--- src/rtl/accum_buffer.sv ---
// accum_buffer
// Fixed-point frame accumulator. It sums ACC_LEN signed samples into a
// guarded accumulator and emits one result per frame. The result is
// saturated when SAT=1 and wrapped when SAT=0. The result sits in a
// one-entry valid/ready output register.
//
// Input backpressure is applied only to the final sample of a frame, and
// only while the previous result is still unpopped. Every earlier sample
// of the next frame flows freely.
//
// Ports
//   clk, rst           rising-edge clock; synchronous active-high reset
//   clr                drop the partial frame (the output register is kept)
//   in_valid/in_ready  sample handshake; in_data is a signed DATA_W sample
//   out_valid/out_ready result handshake; out_data is the converted sum
//   out_ovf            the sum fell outside the DATA_W range
//   count              samples accepted so far in the current frame
module accum_buffer #(
    parameter int DATA_W  = 16,
    parameter int ACC_LEN = 137,
    parameter int GUARD_W = 8,
    parameter bit SAT     = 1'b1,
    parameter int CNT_W   = $clog2(ACC_LEN + 1)
) (
    input  logic              clk,
    input  logic              rst,
    input  logic              clr,
    input  logic              in_valid,
    output logic              in_ready,
    input  logic [DATA_W-1:0] in_data,
    output logic              out_valid,
    input  logic              out_ready,
    output logic [DATA_W-1:0] out_data,
    output logic              out_ovf,
    output logic [CNT_W-1:0]  count
);
    localparam int ACC_W = DATA_W + GUARD_W;

    // With ACC_LEN <= 2^GUARD_W, a full frame of extreme samples still fits
    // in ACC_W bits. The accumulator therefore never wraps internally.
    if (ACC_LEN < 1 || ACC_LEN > (1 << GUARD_W)) begin : g_bad_len
        $error("accum_buffer: ACC_LEN must lie in 1..2**GUARD_W");
    end

    typedef struct packed {
        logic [DATA_W-1:0] data;
        logic              ovf;
    } result_t;

    logic signed [ACC_W-1:0] acc;
    logic signed [ACC_W-1:0] sum;
    logic [GUARD_W:0]        top;
    logic                    last;
    logic                    accept;
    logic                    complete;
    logic                    in_range;
    logic [DATA_W-1:0]       clamp;
    result_t                 res_next;
    result_t                 res_q;

    assign last     = (count == CNT_W'(ACC_LEN - 1));
    // Hold off only the frame-closing sample. Otherwise it would overwrite
    // a result that has not been popped yet.
    assign in_ready = ~(last & out_valid & ~out_ready);
    assign accept   = in_valid & in_ready;
    // A sample accepted under clr is discarded, so it cannot close a frame.
    assign complete = accept & last & ~clr;

    assign sum = acc + {{GUARD_W{in_data[DATA_W-1]}}, in_data};

    // The sum fits in DATA_W exactly when every bit above the DATA_W sign
    // bit matches that sign bit.
    assign top      = sum[ACC_W-1:DATA_W-1];
    assign in_range = (&top) | (~|top);
    assign clamp    = sum[ACC_W-1] ? {1'b1, {(DATA_W-1){1'b0}}}
                                   : {1'b0, {(DATA_W-1){1'b1}}};

    always_comb begin
        res_next.ovf  = ~in_range;
        res_next.data = sum[DATA_W-1:0];
        if (!in_range && SAT)
            res_next.data = clamp;
    end

    always_ff @(posedge clk) begin
        if (rst) begin
            acc       <= '0;
            count     <= '0;
            out_valid <= 1'b0;
            res_q     <= '0;
        end else begin
            if (out_valid && out_ready)
                out_valid <= 1'b0;
            // A completion in the same cycle as a pop reloads the register.
            if (complete) begin
                out_valid <= 1'b1;
                res_q     <= res_next;
            end
            if (clr) begin
                acc   <= '0;
                count <= '0;
            end else if (accept) begin
                if (last) begin
                    acc   <= '0;
                    count <= '0;
                end else begin
                    acc   <= sum;
                    count <= count + CNT_W'(1);
                end
            end
        end
    end

    assign out_data = res_q.data;
    assign out_ovf  = res_q.ovf;
endmodule

--- config.mk ---
export PLATFORM = asap7
export DESIGN_NAME = accum_buffer
export DESIGN_NICKNAME = d
export VERILOG_FILES = /design/src/rtl/accum_buffer.sv
export SDC_FILE = /design/constraint.sdc
export NUM_CORES = 1
export LEC_CHECK = 0
export BUFFER_PORTS_ARGS = -buffer_cell BUFx4_ASAP7_75t_R
export CAP_MARGIN = 0
export CORE_ASPECT_RATIO = 1.75
export CORE_MARGIN = 1
export CORE_UTILIZATION = 50
export CORNER = BC
export DETAILED_ROUTE_END_ITERATION = 12
export PLACE_DENSITY = 0.79
export SYNTH_ARGS = -nofsm -noshare
export SYNTH_HDL_FRONTEND = slang
export SYNTH_SLANG_ARGS = --single-unit
--- constraint.sdc ---
# times in ps, capacitances in fF
create_clock -name clk -period 320 [get_ports clk]
set_clock_uncertainty 5 [all_clocks]
set_input_delay 64 -clock clk [delete_from_list [all_inputs] [get_ports clk]]
set_output_delay 64 -clock clk [all_outputs]
set_load 5 [all_outputs]
--- asap7_excerpts/config.mk ---
# From asap7/config.mk (excerpt)
# A value set with ?= is a default, which the design's own settings replace.
export DONT_USE_CELLS          = *x1p*_ASAP7* *xp*_ASAP7*
export DONT_USE_CELLS          += SDF* ICG*
export IO_PLACER_H             ?= M4
export IO_PLACER_V             ?= M5
export MIN_ROUTING_LAYER       ?= M2
export MIN_CLK_ROUTING_LAYER   ?= M4
export MAX_ROUTING_LAYER       ?= M7
--- asap7_excerpts/tech.lef ---
# From asap7/lef/asap7_tech_1x_201209.lef (excerpt)
LAYER M1
  TYPE ROUTING ;
  DIRECTION VERTICAL ;
  PITCH 0.036 ;
  WIDTH 0.018 ;
END M1
LAYER M2
  TYPE ROUTING ;
  DIRECTION HORIZONTAL ;
  WIDTH 0.018 ;
  PITCH 0.045 0.036 ;
END M2
LAYER M3
  TYPE ROUTING ;
  DIRECTION VERTICAL ;
  PITCH 0.036 ;
  WIDTH 0.018 ;
END M3
LAYER M4
  TYPE ROUTING ;
  DIRECTION HORIZONTAL ;
  PITCH 0.048 ;
  WIDTH 0.024 ;
END M4
LAYER M5
  TYPE ROUTING ;
  DIRECTION VERTICAL ;
  PITCH 0.048 ;
  WIDTH 0.024 ;
END M5
LAYER M6
  TYPE ROUTING ;
  DIRECTION HORIZONTAL ;
  PITCH 0.064 ;
  WIDTH 0.032 ;
END M6
LAYER M7
  TYPE ROUTING ;
  DIRECTION VERTICAL ;
  PITCH 0.064 ;
  WIDTH 0.032 ;
  TYPE ROUTING ;
  DIRECTION VERTICAL ;
END M7
# From asap7/lef/asap7sc7p5t_28_R_1x_220121a.lef (excerpt)
SITE asap7sc7p5t
  CLASS CORE ;
  SIZE 0.054 BY 0.270 ;
END asap7sc7p5t
--- asap7_excerpts/setRC.tcl ---
# From asap7/setRC.tcl (excerpt)
# kohm/um and fF/um, for estimates until the routed wires are extracted.
set_layer_rc -layer M2 -resistance 4.62311E-02 -capacitance 1.84542E-01
set_layer_rc -layer M3 -resistance 3.63251E-02 -capacitance 1.53955E-01
set_layer_rc -layer M4 -resistance 2.03083E-02 -capacitance 1.89434E-01
set_layer_rc -layer M5 -resistance 1.93005E-02 -capacitance 1.71593E-01
set_layer_rc -layer M6 -resistance 1.18619E-02 -capacitance 1.76146E-01
set_layer_rc -layer M7 -resistance 1.25311E-02 -capacitance 1.47030E-01
set_wire_rc -signal -resistance 3.23151E-02 -capacitance 1.73323E-01
set_wire_rc -clock -resistance 5.13971E-02 -capacitance 1.44549E-01
--- asap7_excerpts/cells.lib ---
/* Excerpt of the cell library that the flow read, with its values unchanged. Cells: for some kinds
   of gate, the type with the most instances after synthesis of the first run. Some cells of the
   worst setup path after layout of the first run are included. Delay tables are given for some arcs
   of that path, cut to the rows and columns near its slews and loads. Where several tables fit an
   arc's edges, the slowest sets its delay; tables that set no delay on this path are left out. All
   files have the units and conditions of the first. Everything else is left out. */
/* asap7/lib/NLDM/asap7sc7p5t_AO_RVT_FF_nldm_211120.lib.gz */
library (asap7sc7p5t_AO_RVT_FF_nldm_211120) {
  delay_model : table_lookup;
  capacitive_load_unit (1,ff);
  leakage_power_unit : "1pW";
  time_unit : "1ps";
  voltage_unit : "1V";
  input_threshold_pct_fall : 50;
  input_threshold_pct_rise : 50;
  nom_temperature : 0;
  nom_voltage : 0.77;
  output_threshold_pct_fall : 50;
  output_threshold_pct_rise : 50;
  slew_lower_threshold_pct_fall : 10;
  slew_lower_threshold_pct_rise : 10;
  slew_upper_threshold_pct_fall : 90;
  slew_upper_threshold_pct_rise : 90;
  operating_conditions (PVT_0P77V_0C) {
    process : 1;
    temperature : 0;
    voltage : 0.77;
  }
  lu_table_template (delay_template_7x7_x1) {
    variable_1 : input_net_transition;
    variable_2 : total_output_net_capacitance;
  }
  cell (AO22x2_ASAP7_75t_R) {
    area : 0.1458;
    pin (Y) {
      direction : output;
      function : "(A1 * A2) + (B1 * B2)";
      timing () {
        related_pin : "A2";
        timing_sense : positive_unate;
        timing_type : combinational;
        when : "(A1 * !B1 * B2)";
        cell_fall (delay_template_7x7_x1) {
          index_1 ("20, 40");
          index_2 ("1.44, 2.88, 5.76");
          values ( \
            "22.0403, 24.5384, 28.6781", \
            "25.7284, 28.3092, 32.5235" \
          );
        }
      }
    }
    pin (A1) {
      direction : input;
      capacitance : 0.572704;
      rise_capacitance : 0.572704;
      fall_capacitance : 0.572347;
    }
    pin (A2) {
      direction : input;
      capacitance : 0.622443;
      rise_capacitance : 0.615006;
      fall_capacitance : 0.622443;
    }
    pin (B1) {
      direction : input;
      capacitance : 0.609381;
      rise_capacitance : 0.609381;
      fall_capacitance : 0.601837;
    }
    pin (B2) {
      direction : input;
      capacitance : 0.648766;
      rise_capacitance : 0.648766;
      fall_capacitance : 0.64873;
    }
  }
}
/* asap7/lib/NLDM/asap7sc7p5t_INVBUF_RVT_FF_nldm_220122.lib.gz */
library (asap7sc7p5t_INVBUF_RVT_FF_nldm_211120) {
  lu_table_template (delay_template_7x7_x1) {
    variable_1 : input_net_transition;
    variable_2 : total_output_net_capacitance;
  }
  cell (INVx1_ASAP7_75t_R) {
    area : 0.04374;
    leakage_power () {
      value : 32.6162;
    }
    pin (Y) {
      direction : output;
      function : "!A";
      timing () {
        related_pin : "A";
        timing_sense : negative_unate;
        timing_type : combinational;
        cell_fall (delay_template_7x7_x1) {
          index_1 ("20, 40");
          index_2 ("0.72, 1.44");
          values ( \
            "7.4414, 10.1602", \
            "9.35102, 13.0167" \
          );
        }
      }
    }
    pin (A) {
      direction : input;
      capacitance : 0.683716;
      rise_capacitance : 0.683678;
      fall_capacitance : 0.683716;
    }
  }
}
/* asap7/lib/NLDM/asap7sc7p5t_OA_RVT_FF_nldm_211120.lib.gz */
library (asap7sc7p5t_OA_RVT_FF_nldm_211120) {
  lu_table_template (delay_template_7x7_x1) {
    variable_1 : input_net_transition;
    variable_2 : total_output_net_capacitance;
  }
  cell (OA21x2_ASAP7_75t_R) {
    area : 0.10206;
    pin (Y) {
      direction : output;
      function : "(A1 * B) + (A2 * B)";
      timing () {
        related_pin : "A1";
        timing_sense : positive_unate;
        timing_type : combinational;
        cell_fall (delay_template_7x7_x1) {
          index_1 ("20, 40, 80");
          index_2 ("2.88, 5.76, 11.52");
          values ( \
            "22.7275, 26.8179, 34.0033", \
            "26.284, 30.5035, 37.8566", \
            "31.7012, 36.047, 43.5237" \
          );
        }
      }
    }
    pin (A1) {
      direction : input;
      capacitance : 0.618357;
      rise_capacitance : 0.61012;
      fall_capacitance : 0.618357;
    }
    pin (A2) {
      direction : input;
      capacitance : 0.64849;
      rise_capacitance : 0.64849;
      fall_capacitance : 0.648421;
    }
    pin (B) {
      direction : input;
      capacitance : 0.636321;
      rise_capacitance : 0.636321;
      fall_capacitance : 0.629252;
    }
  }
}
/* asap7/lib/NLDM/asap7sc7p5t_SIMPLE_RVT_FF_nldm_211120.lib.gz */
library (asap7sc7p5t_SIMPLE_RVT_FF_nldm_250407) {
  lu_table_template (delay_template_7x7) {
    variable_1 : input_net_transition;
    variable_2 : total_output_net_capacitance;
  }
  cell (AND2x2_ASAP7_75t_R) {
    area : 0.08748;
    cell_leakage_power : 91.3895;
    leakage_power () {
      value : 91.3895;
    }
    pin (Y) {
      direction : output;
      function : "(A * B)";
    }
    pin (A) {
      direction : input;
      capacitance : 0.565527;
      rise_capacitance : 0.565527;
      fall_capacitance : 0.554236;
    }
    pin (B) {
      direction : input;
      capacitance : 0.577011;
      rise_capacitance : 0.576139;
      fall_capacitance : 0.577011;
    }
  }
  cell (AND2x4_ASAP7_75t_R) {
    area : 0.1458;
    pin (Y) {
      direction : output;
      function : "(A * B)";
      timing () {
        related_pin : "B";
        timing_sense : positive_unate;
        timing_type : combinational;
        cell_fall (delay_template_7x7) {
          index_1 ("5, 10, 20, 40");
          index_2 ("2.88, 5.76");
          values ( \
            "13.4097, 15.6306", \
            "15.0591, 17.2763", \
            "18.1853, 20.4022", \
            "22.8465, 25.1844" \
          );
        }
      }
    }
    pin (A) {
      direction : input;
      capacitance : 1.12829;
      rise_capacitance : 1.12829;
      fall_capacitance : 1.10568;
    }
    pin (B) {
      direction : input;
      capacitance : 1.0873;
      rise_capacitance : 1.08537;
      fall_capacitance : 1.0873;
    }
  }
  cell (OR5x1_ASAP7_75t_R) {
    area : 0.11664;
    pin (Y) {
      direction : output;
      function : "(A) + (B) + (C) + (D) + (E)";
      timing () {
        related_pin : "E";
        timing_sense : positive_unate;
        timing_type : combinational;
        cell_fall (delay_template_7x7) {
          index_1 ("10, 20");
          index_2 ("1.44, 2.88, 5.76");
          values ( \
            "35.5111, 40.6736, 49.1681", \
            "36.968, 42.1233, 50.6051" \
          );
        }
      }
    }
    pin (A) {
      direction : input;
      capacitance : 0.56734;
      rise_capacitance : 0.56734;
      fall_capacitance : 0.565436;
    }
    pin (B) {
      direction : input;
      capacitance : 0.522478;
      rise_capacitance : 0.511084;
      fall_capacitance : 0.522478;
    }
    pin (C) {
      direction : input;
      capacitance : 0.520474;
      rise_capacitance : 0.508527;
      fall_capacitance : 0.520474;
    }
    pin (D) {
      direction : input;
      capacitance : 0.52088;
      rise_capacitance : 0.508005;
      fall_capacitance : 0.52088;
    }
    pin (E) {
      direction : input;
      capacitance : 0.561649;
      rise_capacitance : 0.547954;
      fall_capacitance : 0.561649;
    }
  }
}
/* asap7/lib/NLDM/asap7sc7p5t_SEQ_RVT_FF_nldm_220123.lib */
library (asap7sc7p5t_SEQ_RVT_FF_nldm_220123) {
  cell (DFFHQNx1_ASAP7_75t_R) {
    area : 0.2916;
    leakage_power () {
      value : 150.698;
    }
    pin (QN) {
      direction : output;
      function : "IQN";
    }
    pin (CLK) {
      direction : input;
      capacitance : 0.52201;
      rise_capacitance : 0.517449;
      fall_capacitance : 0.52201;
    }
    pin (D) {
      direction : input;
      capacitance : 0.62135;
      rise_capacitance : 0.62135;
      fall_capacitance : 0.619256;
    }
    ff (IQN,IQNN) {
      clocked_on : "CLK";
      next_state : "!D";
    }
  }
}
**The excerpt's cells in the synthesized netlist of the first run**

Cells by type:

| library cell | count | total area (µm²) |
|---|---|---|
| INVx1 | 56 | 2.449 |
| AND2x2 | 52 | 4.549 |
| DFFHQNx1 | 50 | 14.580 |
| OA21x2 | 24 | 2.449 |
| AO22x2 | 12 | 1.750 |
| OR5x1 | 3 | 0.350 |
| other types (39) | 294 | 34.934 |
| all cells | 491 | 61.061 |

**Cell delays on the worst setup path of the routed design of the first run**

Loads are pin plus wire capacitance. Wire resistance can move a delay away from a plain table lookup.

- Path type: register -> register
- Clock arrival at the launching flip-flop: 44.5 ps

Arcs:

| library cell | pins | edges | wire delay to the input (ps) | input slew (ps) | load (fF) | cell delay (ps) | arrival at the output (ps) |
|---|---|---|---|---|---|---|---|
| DFFHQNx1 | CLK->QN | rise->rise | 0.0 | 22.8 | 2.13 | 44.3 | 88.8 |
| INVx2 | A->Y | rise->fall | 0.2 | 21.7 | 2.02 | 8.3 | 97.2 |
| AND2x4 | B->Y | fall->fall | 0.1 | 10.3 | 2.19 | 14.6 | 111.9 |
| FAx1 | A->CON | fall->rise | 0.2 | 6.3 | 1.47 | 18.3 | 130.4 |
| INVx1 | A->Y | rise->fall | 0.1 | 32.1 | 1.38 | 11.6 | 142.1 |
| MAJx2 | B->Y | fall->fall | 0.1 | 14.3 | 3.27 | 26.1 | 168.3 |
| AOI211x1 | A1->Y | fall->rise | 0.5 | 14.0 | 1.35 | 13.7 | 182.6 |
| OA31x2 | A3->Y | rise->rise | 0.1 | 20.0 | 1.51 | 22.5 | 205.2 |
| OA21x2 | A2->Y | rise->rise | 0.1 | 9.9 | 3.52 | 19.9 | 225.2 |
| OA21x2 | A2->Y | rise->rise | 0.5 | 15.2 | 1.18 | 17.5 | 243.2 |
| XNOR2x2 | B->Y | rise->fall | 0.1 | 7.9 | 1.97 | 26.1 | 269.5 |
| OR5x1 | E->Y | fall->fall | 0.2 | 10.0 | 2.64 | 39.7 | 309.3 |
| OA21x2 | A1->Y | fall->fall | 0.3 | 22.0 | 6.56 | 27.5 | 337.1 |
| AO22x2 | A2->Y | fall->fall | 1.6 | 22.6 | 0.86 | 21.5 | 360.1 |

- Arrival: 360.2 ps
- Data required time: 361.0 ps
- Slack: 0.8 ps

==> flow_summary_export.csv, run 1 <==
group,metric,value,unit
clocking,cts_tree,"built",
synth,ys_async_sr_fraction,0,%
min_path,worstHoldPathType,"input port to flop",
clocking,hold_buffers,0,
outcome,outcome,"finished, final reports clean",
timing,fin_crit,319,ps
global_routing,m4_usage,0.860,%
floorplan,design.die.area,172,µm²
finish,final_common_cell,"INVx1",
finish,mostFrequentLayoutCells,"INVx1 (56), BUFx3 (54), BUFx4 (52)",
synth,ys_ff_latch,50,
synth,ys_warn_count,1,
timing,setup-violations-final,0,
global_routing,use_m2,17.7,%
timing,relSlewSlack,65.1,%
global_routing,grt_max_degree,29,
run,cap_viol_max_count,0,
pwr,p_total,0.681,mW
finish,drive_above_1_share,51.6,%
timing,setup_ws,0.789,ps
global_routing,grt_overflow,0,
placed_design,place_inst,669,
worst_setup_path,cp.arrival,360,ps
floorplan,die_w,10.4,µm
timing,fmax,3130,MHz
synth,syn_area_per_cell,0.124,µm²
finish,num-nets-final,599,
global_routing,grt_pass1_vias,4592,
synth,synth_nets,513,
clocking,htree_levels,2,
global_routing,grt_usage,9.79,%
routing,postRouteAntennaNets,0,
floorplan,fp.dieH,16.6,µm
placed_design,place_area,71.4,µm²
routing,drt_iter0_markers,65,
timing,rsz0062_at_grt,"yes",
synth,synth.distinct_cells,45,
routing,vias,4812,
pwr,leakage,52.3,nW
worst_setup_path,path_max_fanout,8,
routing,drc,0,
synth,synth_cells,491,
finish,area_growth,20.8,%
floorplan,core-area,119,µm²
global_routing,busiest_layer,"M3",
global_routing,grt_pass1_wl,2210,µm
placed_design,gp_congestion,0.615,
worst_setup_path,worstSetupEndpointType,"flop",
routing,drt_pass1_iterations,4,
placed_design,dp.final_hpwl,1070,µm
worst_setup_path,required,361,ps
synth,syn_area,61.1,µm²
finish,antenna_cells,0,
global_routing,m3_usage,24.3,%
routing,viasPerCell,7.04,
floorplan,initial_utilization,51.3,%
finish,final_cell_area,73.7,µm²
finish,stdcell_count,684,
floorplan,ios,48,
synth,synth_flop_cell,"DFFHQNx1",
clocking,clock_sinks,50,
timing,drv_slew,0,
worst_setup_path,worst_setup_path_start_kind,"flop",
pwr,ir_drop,0.00440,V
routing,wl,1370,µm
clocking,path_clk_slew,23,ps
clocking,clockBufferDepth,2,
routing,wl_per_cell,2.00,µm
synth,yosysSeqAreaShare,23.9,%
floorplan,row_count,53,
worst_setup_path,path_class,"flop to flop",
clocking,clk_latency,45,ps
placed_design,port_buffers,47,
clocking,cts_root_buf,"BUFx4",
clocking,cts_buffers,5,
timing,tightest_slew,112,ps
placed_design,dp_worst_setup_slack,-40.3,ps
pwr,power_density,9230,nW/µm²
timing,final.period_utilization,99.8,%
timing,hold_viol_final,0,
[cells by family (layout without fill, tap and decap cells)]
logic type,Yosys count,after routing,share of synthesized area (%)
and+or+nand+nor,151,151,22.8
AOI/OAI and AO/OA,145,147,30.4
buffers and inverters,90,175,8.43
xor gates and xnor gates,51,51,13.5
DFF,50,50,23.9
adders and majority gates,4,4,0.979
[area by class of cell]
cell class,count,area (µm²)
tap,106,3.09
sequential,50,14.6
fill,623,45.3
timing repair buffer,103,9.81
inverter,64,2.95
multi-input combinational,353,41.6
clock inverter,1,0.321
clock buffer,7,1.39
[synthesized netlist by cell type, drive strengths merged, types with 17 or more instances]
library cell | number | area, µm²
INV | 64 | 2.95
AND2 | 52 | 4.55
DFFHQN | 50 | 14.6
XNOR2 | 40 | 6.47
BUF | 26 | 2.20
OA21 | 24 | 2.45
AO22 | 22 | 3.06
AND3 | 21 | 1.84
AOI21 | 17 | 1.98
NOR2 | 17 | 1.49
OR3 | 17 | 1.50
[stage by stage]
stage | hold WS [ps] | utilization [%] | TNS [ps]
after floorplan | 35.8 | - | -126
after global placement | 40.9 | 60.0 | -546
after detailed placement | 41.2 | 60.0 | -602
after CTS | 36.6 | 61.7 | 0
after global routing | 36.5 | 62.0 | -85.8
final | 37.4 | 62.0 | 0
[critical path, cell delays in order, from the launching register on]
cell      delay [ps]
DFFHQNx1          44
INVx2              8
AND2x4            15
FAx1              18
INVx1             12
MAJx2             26
AOI211x1          14
OA31x2            23
OA21x2            20
OA21x2            18
XNOR2x2           26
OR5x1             40
OA21x2            27
AO22x2            21
[worst paths after layout]
| check | start | end | slack (ps) | depth (start not counted) |
|---|---|---|---|---|
| max | acc[0] | out_data[5] | 0.8 | 13 |
| min | out_ready | out_valid | 37 | 3 |
| max reg2reg | acc[0] | out_data[5] | 0.8 | 13 |
| min reg2reg | out_ovf | out_ovf | 42 | 1 |
[report_power, final]
group / internal, mW / switching [mW] / leakage, nW
logic: 0.117 / 0.101 / 42.6
registers: 0.241 / 0.00809 / 8.22
clock network: 0.124 / 0.0894 / 1.39
[metal layers]
metal	vias up	routed length (µm)
M1	1879	-
M2	2651	427
M3	237	817
M4	45	67
M5	0	57
M6	0	0
M7	-	0
[registers in the layout, indices dropped and copies added (netlist names)]
name and count:
acc 24, count 8, out_data 16, out_ovf 1, out_valid 1
[what timing repair did]
item,CTS,global route
gates cloned,2,0
setup buffers,2,3
setup endpoints to repair,16,15
gates resized for setup,1,1
pin swaps,3,25
No activity file was read; power rests on OpenSTA's default activity.
==> run 2, diff against run 1 <==
--- a/config.mk
+++ b/config.mk
@@ -7,8 +7,7 @@
 export LEC_CHECK = 0
 export BUFFER_PORTS_ARGS = -buffer_cell BUFx4_ASAP7_75t_R
 export CAP_MARGIN = 0
-export CORE_ASPECT_RATIO = 1.75
-export CORE_MARGIN = 1
+export CORE_ASPECT_RATIO = 1.1
 export CORE_UTILIZATION = 50
 export CORNER = BC
 export DETAILED_ROUTE_END_ITERATION = 12
==> run 2 against run 1 <==
Effect of this change: the flow now finishes with violations (negative setup slack); combinational power is essentially flat; cell area is 1.9% lower; total power shrank 8.1%; flip-flop and latch count did not move; first-iteration DRC count grew 45%; cell count down 3.5%; highest routed layer unchanged.
==> flow_summary_export.csv, run 2 (same netlist as run 1, synthesis figures left out) <==
group,metric,value,unit
placed_design,place_area,70.9,µm²
floorplan,design.die.area,170,µm²
timing,whs,37.1,ps
clocking,htree_levels,2,
finish,num-nets-final,598,
timing,relSlewSlack,73.4,%
run,cap_viol_max_count,0,
outcome,outcome,"finished, violations left",
clocking,cts_tree,"built",
routing,wl,1310,µm
worst_setup_path,required,359,ps
worst_setup_path,path_class,"flop to flop",
timing,fin_crit,321,ps
placed_design,port_buffers,47,
pwr,ir_drop,0.00434,V
timing,setup_ws,-0.609,ps
placed_design,place_inst,648,
floorplan,die_w,12.5,µm
clocking,cts_root_buf,"BUFx4",
global_routing,grt_pass1_wl,2130,µm
clocking,path_clk_slew,21,ps
finish,area_growth,18.5,%
worst_setup_path,worstSetupEndpointType,"flop",
clocking,cts_buffers,5,
min_path,worstHoldPathType,"input port to flop",
worst_setup_path,path_max_fanout,8,
floorplan,row_count,42,
floorplan,ios,48,
routing,drc,0,
finish,antenna_cells,0,
pwr,p_total,0.626,mW
outcome,violations,"negative setup slack",
routing,drt_pass1_iterations,4,
finish,fillerInstances,641,
clocking,clock_sinks,50,
finish,top_register,"acc",
routing,wl_m4,113,µm
pwr,power_density,8640,nW/µm²
timing,final.period_utilization,100,%
timing,rsz0062_at_grt,"yes",
finish,final_cell_area,72.4,µm²
finish,final_common_cell,"INVx1",
timing,setup-violations-final,5,
routing,m3WireLength,707,µm
clocking,clk_latency,44,ps
timing,tightest_slew,85.1,ps
worst_setup_path,cp.arrival,360,ps
global_routing,grt_overflow,0,
routing,vias,4830,
finish,finish.utilization,60.9,%
floorplan,fp.dieH,13.6,µm
timing,hold_viol_final,0,
worst_setup_path,worst_setup_path_start_kind,"flop",
finish,stdcell_count,660,
routing,postRouteAntennaNets,0,
routing,drt_iter0_markers,94,
timing,drv_slew,0,
clocking,clockBufferDepth,2,
global_routing,grt_pass1_vias,4654,
finish,mostFrequentLayoutCells,"INVx1 (56), BUFx4 (52), BUFx3 (52)",
placed_design,dp.final_hpwl,1020,µm
global_routing,grt_max_degree,29,
clocking,hold_buffers,0,
pwr,leakage,51.9,nW
routing,wl_m2,449,µm
finish,drive_above_1_share,51.2,%
global_routing,grt_usage,9.68,%
timing,fmax,3120,MHz
floorplan,core-area,119,µm²
finish,largest_register_ffs,24,
placed_design,gp_congestion,0.616,
routing,wl_per_cell,1.98,µm
floorplan,initial_utilization,51.4,%
routing,viasPerCell,7.32,
-- run 2: worst paths after layout --
kind	from	to	slack (ps)	cells after the start
worst min register to register	out_ovf	out_ovf	39	1
worst max-delay path	acc[0]	out_data[4]	-0.6	13
worst max register to register	acc[0]	out_data[4]	-0.6	13
worst min-delay path	out_ready	out_valid	37	3
-- run 2: routing by layer --
metal	GRT usage, %	vias to the layer above	part of all wire, %
M5	2.62	0	2.9
M2	20.4	2611	34
M4	1.90	53	8.6
M6	0	0	0
M1	-	1881	-
M7	0	-	0
M3	21.6	285	54
-- run 2: timing repair --
action | CTS | global route
endpoints found under the setup margin | 15 | 16
setup buffers | 2 | 1
gates resized for setup | 1 | 0
gates cloned | 2 | 0
pin swaps | 4 | 6
-- run 2: layout make-up --
class                           count  area, µm²  area share [%]
Clock buffer                        7       1.02            1.41
Inverter                           64       2.95            4.07
Multi-Input combinational cell    353       41.6            57.5
Sequential cell                    50       14.6            20.1
Tap cell                           84       2.45            3.38
Timing Repair Buffer              102       9.78            13.5
-- run 2: worst max-delay path: stages (launching register included) --
cell and delay, ps:
DFFHQNx1 44, INVx2 10, AND2x4 16, FAx1 18
INVx1 11, MAJx2 25, AO211x2 19, AND4x1 15
OA211x2 23, OR3x1 20, XOR2x2 21, OR5x1 40
OA21x2 28, AO22x2 22
-- run 2: per-stage QoR --
step | setup TNS, ps | setup slack [ps]
after detailed placement | -573 | -38.3
final | -1.88 | -0.609
after floorplan | -126 | -11.2
after CTS | -7.60 | -1.07
after global routing | -69.9 | -6.52
after global placement | -513 | -33.8
-- run 2: power by group --
group	internal, mW	leakage, nW	switching, mW
logic	0.116	42.8	0.0990
registers	0.241	8.22	0.00834
clock network	0.0832	0.881	0.0779
total	0.440	51.9	0.185
==> run 3, diff against run 2 <==
--- a/config.mk
+++ b/config.mk
@@ -8,6 +8,7 @@
 export BUFFER_PORTS_ARGS = -buffer_cell BUFx4_ASAP7_75t_R
 export CAP_MARGIN = 0
 export CORE_ASPECT_RATIO = 1.1
+export CORE_MARGIN = 1.5
 export CORE_UTILIZATION = 50
 export CORNER = BC
 export DETAILED_ROUTE_END_ITERATION = 12
==> run 3 against run 2 <==
Effect of this change: the run now ends clean; global-route usage fell by 1.7 points; non-clock buffer count fell by 4; sequential power barely moved; total power fell by 2.7%; cell area fell by 0.60%; routed wire length fell by 1.8%; flip-flop and latch count did not move; cell count fell by 0.45%; largest cell class unchanged; largest power group unchanged.
==> flow_summary_export.csv, run 3 (same netlist as run 1, synthesis figures left out) <==
group,metric,value,unit
floorplan,core-area,119,µm²
finish,num-nets-final,594,
worst_setup_path,worstSetupEndpointType,"flop",
clocking,path_clk_slew,20,ps
clocking,cts_buffers,5,
clocking,cts_root_buf,"BUFx4",
routing,vias,4719,
timing,hold_viol_final,0,
run,cap_viol_max_count,0,
pwr,ir_drop,0.00418,V
finish,drive_above_1_share,51.0,%
timing,final.period_utilization,99.4,%
worst_setup_path,cp.arrival,358,ps
pwr,power_density,8460,nW/µm²
timing,setup_ws,1.85,ps
routing,postRouteAntennaNets,0,
finish,stdcell_count,657,
timing,drv_slew,0,
clocking,clk_latency,45,ps
worst_setup_path,path_class,"flop to flop",
placed_design,dp_worst_setup_slack,-33.5,ps
global_routing,grt_usage,7.95,%
placed_design,dp.final_hpwl,1000,µm
placed_design,port_buffers,47,
clocking,clock_sinks,50,
pwr,leakage,51.4,nW
finish,final_common_cell,"INVx1",
clocking,cts_tree,"built",
routing,wl,1290,µm
routing,wl_m2,464,µm
global_routing,grt_pass1_vias,4415,
placed_design,place_inst,647,
global_routing,grt_overflow,0,
routing,m3WireLength,677,µm
floorplan,ios,48,
routing,drc,0,
timing,relSlewSlack,75.0,%
timing,rsz0062_at_grt,"yes",
routing,drt_iter0_markers,90,
finish,top_register,"acc",
worst_setup_path,path_max_fanout,8,
clocking,htree_levels,2,
min_path,worstHoldPathType,"input port to flop",
clocking,clockBufferDepth,2,
floorplan,design.die.area,197,µm²
routing,wl_m4,110,µm
timing,fin_crit,318,ps
finish,mostFrequentLayoutCells,"INVx1 (56), BUFx4 (52), AND2x2 (51)",
finish,antenna_cells,0,
routing,viasPerCell,7.18,
global_routing,grt_pass1_wl,2080,µm
worst_setup_path,reg2reg_setup_slack,2,ps
clocking,hold_buffers,0,
timing,tightest_slew,79.9,ps
finish,largest_register_ffs,24,
floorplan,initial_utilization,51.4,%
global_routing,grt_max_degree,29,
finish,area_growth,17.8,%
worst_setup_path,required,359,ps
finish,fillerInstances,613,
floorplan,fp.dieH,14.6,µm
routing,wl_per_cell,1.96,µm
routing,drt_pass1_iterations,4,
outcome,outcome,"finished, final reports clean",
floorplan,row_count,42,
floorplan,die_w,13.5,µm
timing,setup-violations-final,0,
worst_setup_path,worst_setup_path_start_kind,"flop",
timing,fmax,3140,MHz
placed_design,gp_congestion,0.602,
[run 3: cell count changes in the layout (fill, tap and decap cells not counted)]
cell | previous run | this run
BUFx24 | 1 | 0
BUFx4f | 0 | 1
BUFx3 | 52 | 48
BUFx12 | 0 | 1
[run 3: power breakdown]
part	switching [mW]	internal [mW]	leakage (nW)
Clock	0.0760	0.0702	0.739
Combinational	0.0983	0.115	42.4
Sequential	0.00809	0.241	8.22
Total	0.182	0.426	51.4
[run 3: worst max-delay path, stage by stage, from the launching register on]
cell,delay [ps]
DFFHQNx1,44
INVx2,10
AND2x4,16
FAx1,19
INVx1,11
MAJx2,24
AO211x2,18
AND4x1,14
OA211x2,23
OR3x1,21
XOR2x2,21
OR5x1,40
OA21x2,28
AO22x2,22
[run 3: routing by layer]
layer	share of wire (%)	vias up	global-route usage (%)
M1	-	1871	-
M2	36	2554	17.6
M3	53	250	17.1
M4	8.6	44	1.74
M5	2.4	0	1.77
M6	0	0	0
M7	0	-	0
[run 3: path summary, 6_finish.rpt]
kind                            startpoint           to  depth (start not counted)
worst max-delay path                acc[0]  out_data[3]                         13
worst min-delay path             out_ready    out_valid                          3
worst min register to register     out_ovf      out_ovf                          1
worst max register to register      acc[0]  out_data[3]                         13
[run 3: through the flow]
stage	power (mW)	util [%]	hold slack (ps)	instance area, µm²	TNS, ps
after CTS	0.609	60.5	36.5	71.8	0
after floorplan	0.424	-	35.8	61.2	-126
after detailed placement	0.468	59.6	37.2	70.8	-504
after global placement	0.467	59.6	37.7	70.8	-472
after global routing	0.625	60.6	36.5	71.9	-67.2
final	0.609	60.6	37.4	71.9	0
[run 3: area by class of cell]
type | instances | area (µm²) | area share (%)
timing repair buffer | 98 | 9.43 | 13.1
sequential | 50 | 14.6 | 20.3
clock buffer | 8 | 0.933 | 1.30
tap | 84 | 2.45 | 3.40
inverter | 64 | 2.95 | 4.09
multi-input combinational | 353 | 41.6 | 57.8
[run 3: repair_timing]
action | CTS | global route
setup endpoints to repair | 6 | 16
endpoints found under the hold margin | 0 | 0
pin swaps | 1 | 7
gates cloned | 1 | 1
setup buffers | 0 | 0
gates resized for setup | 0 | 1
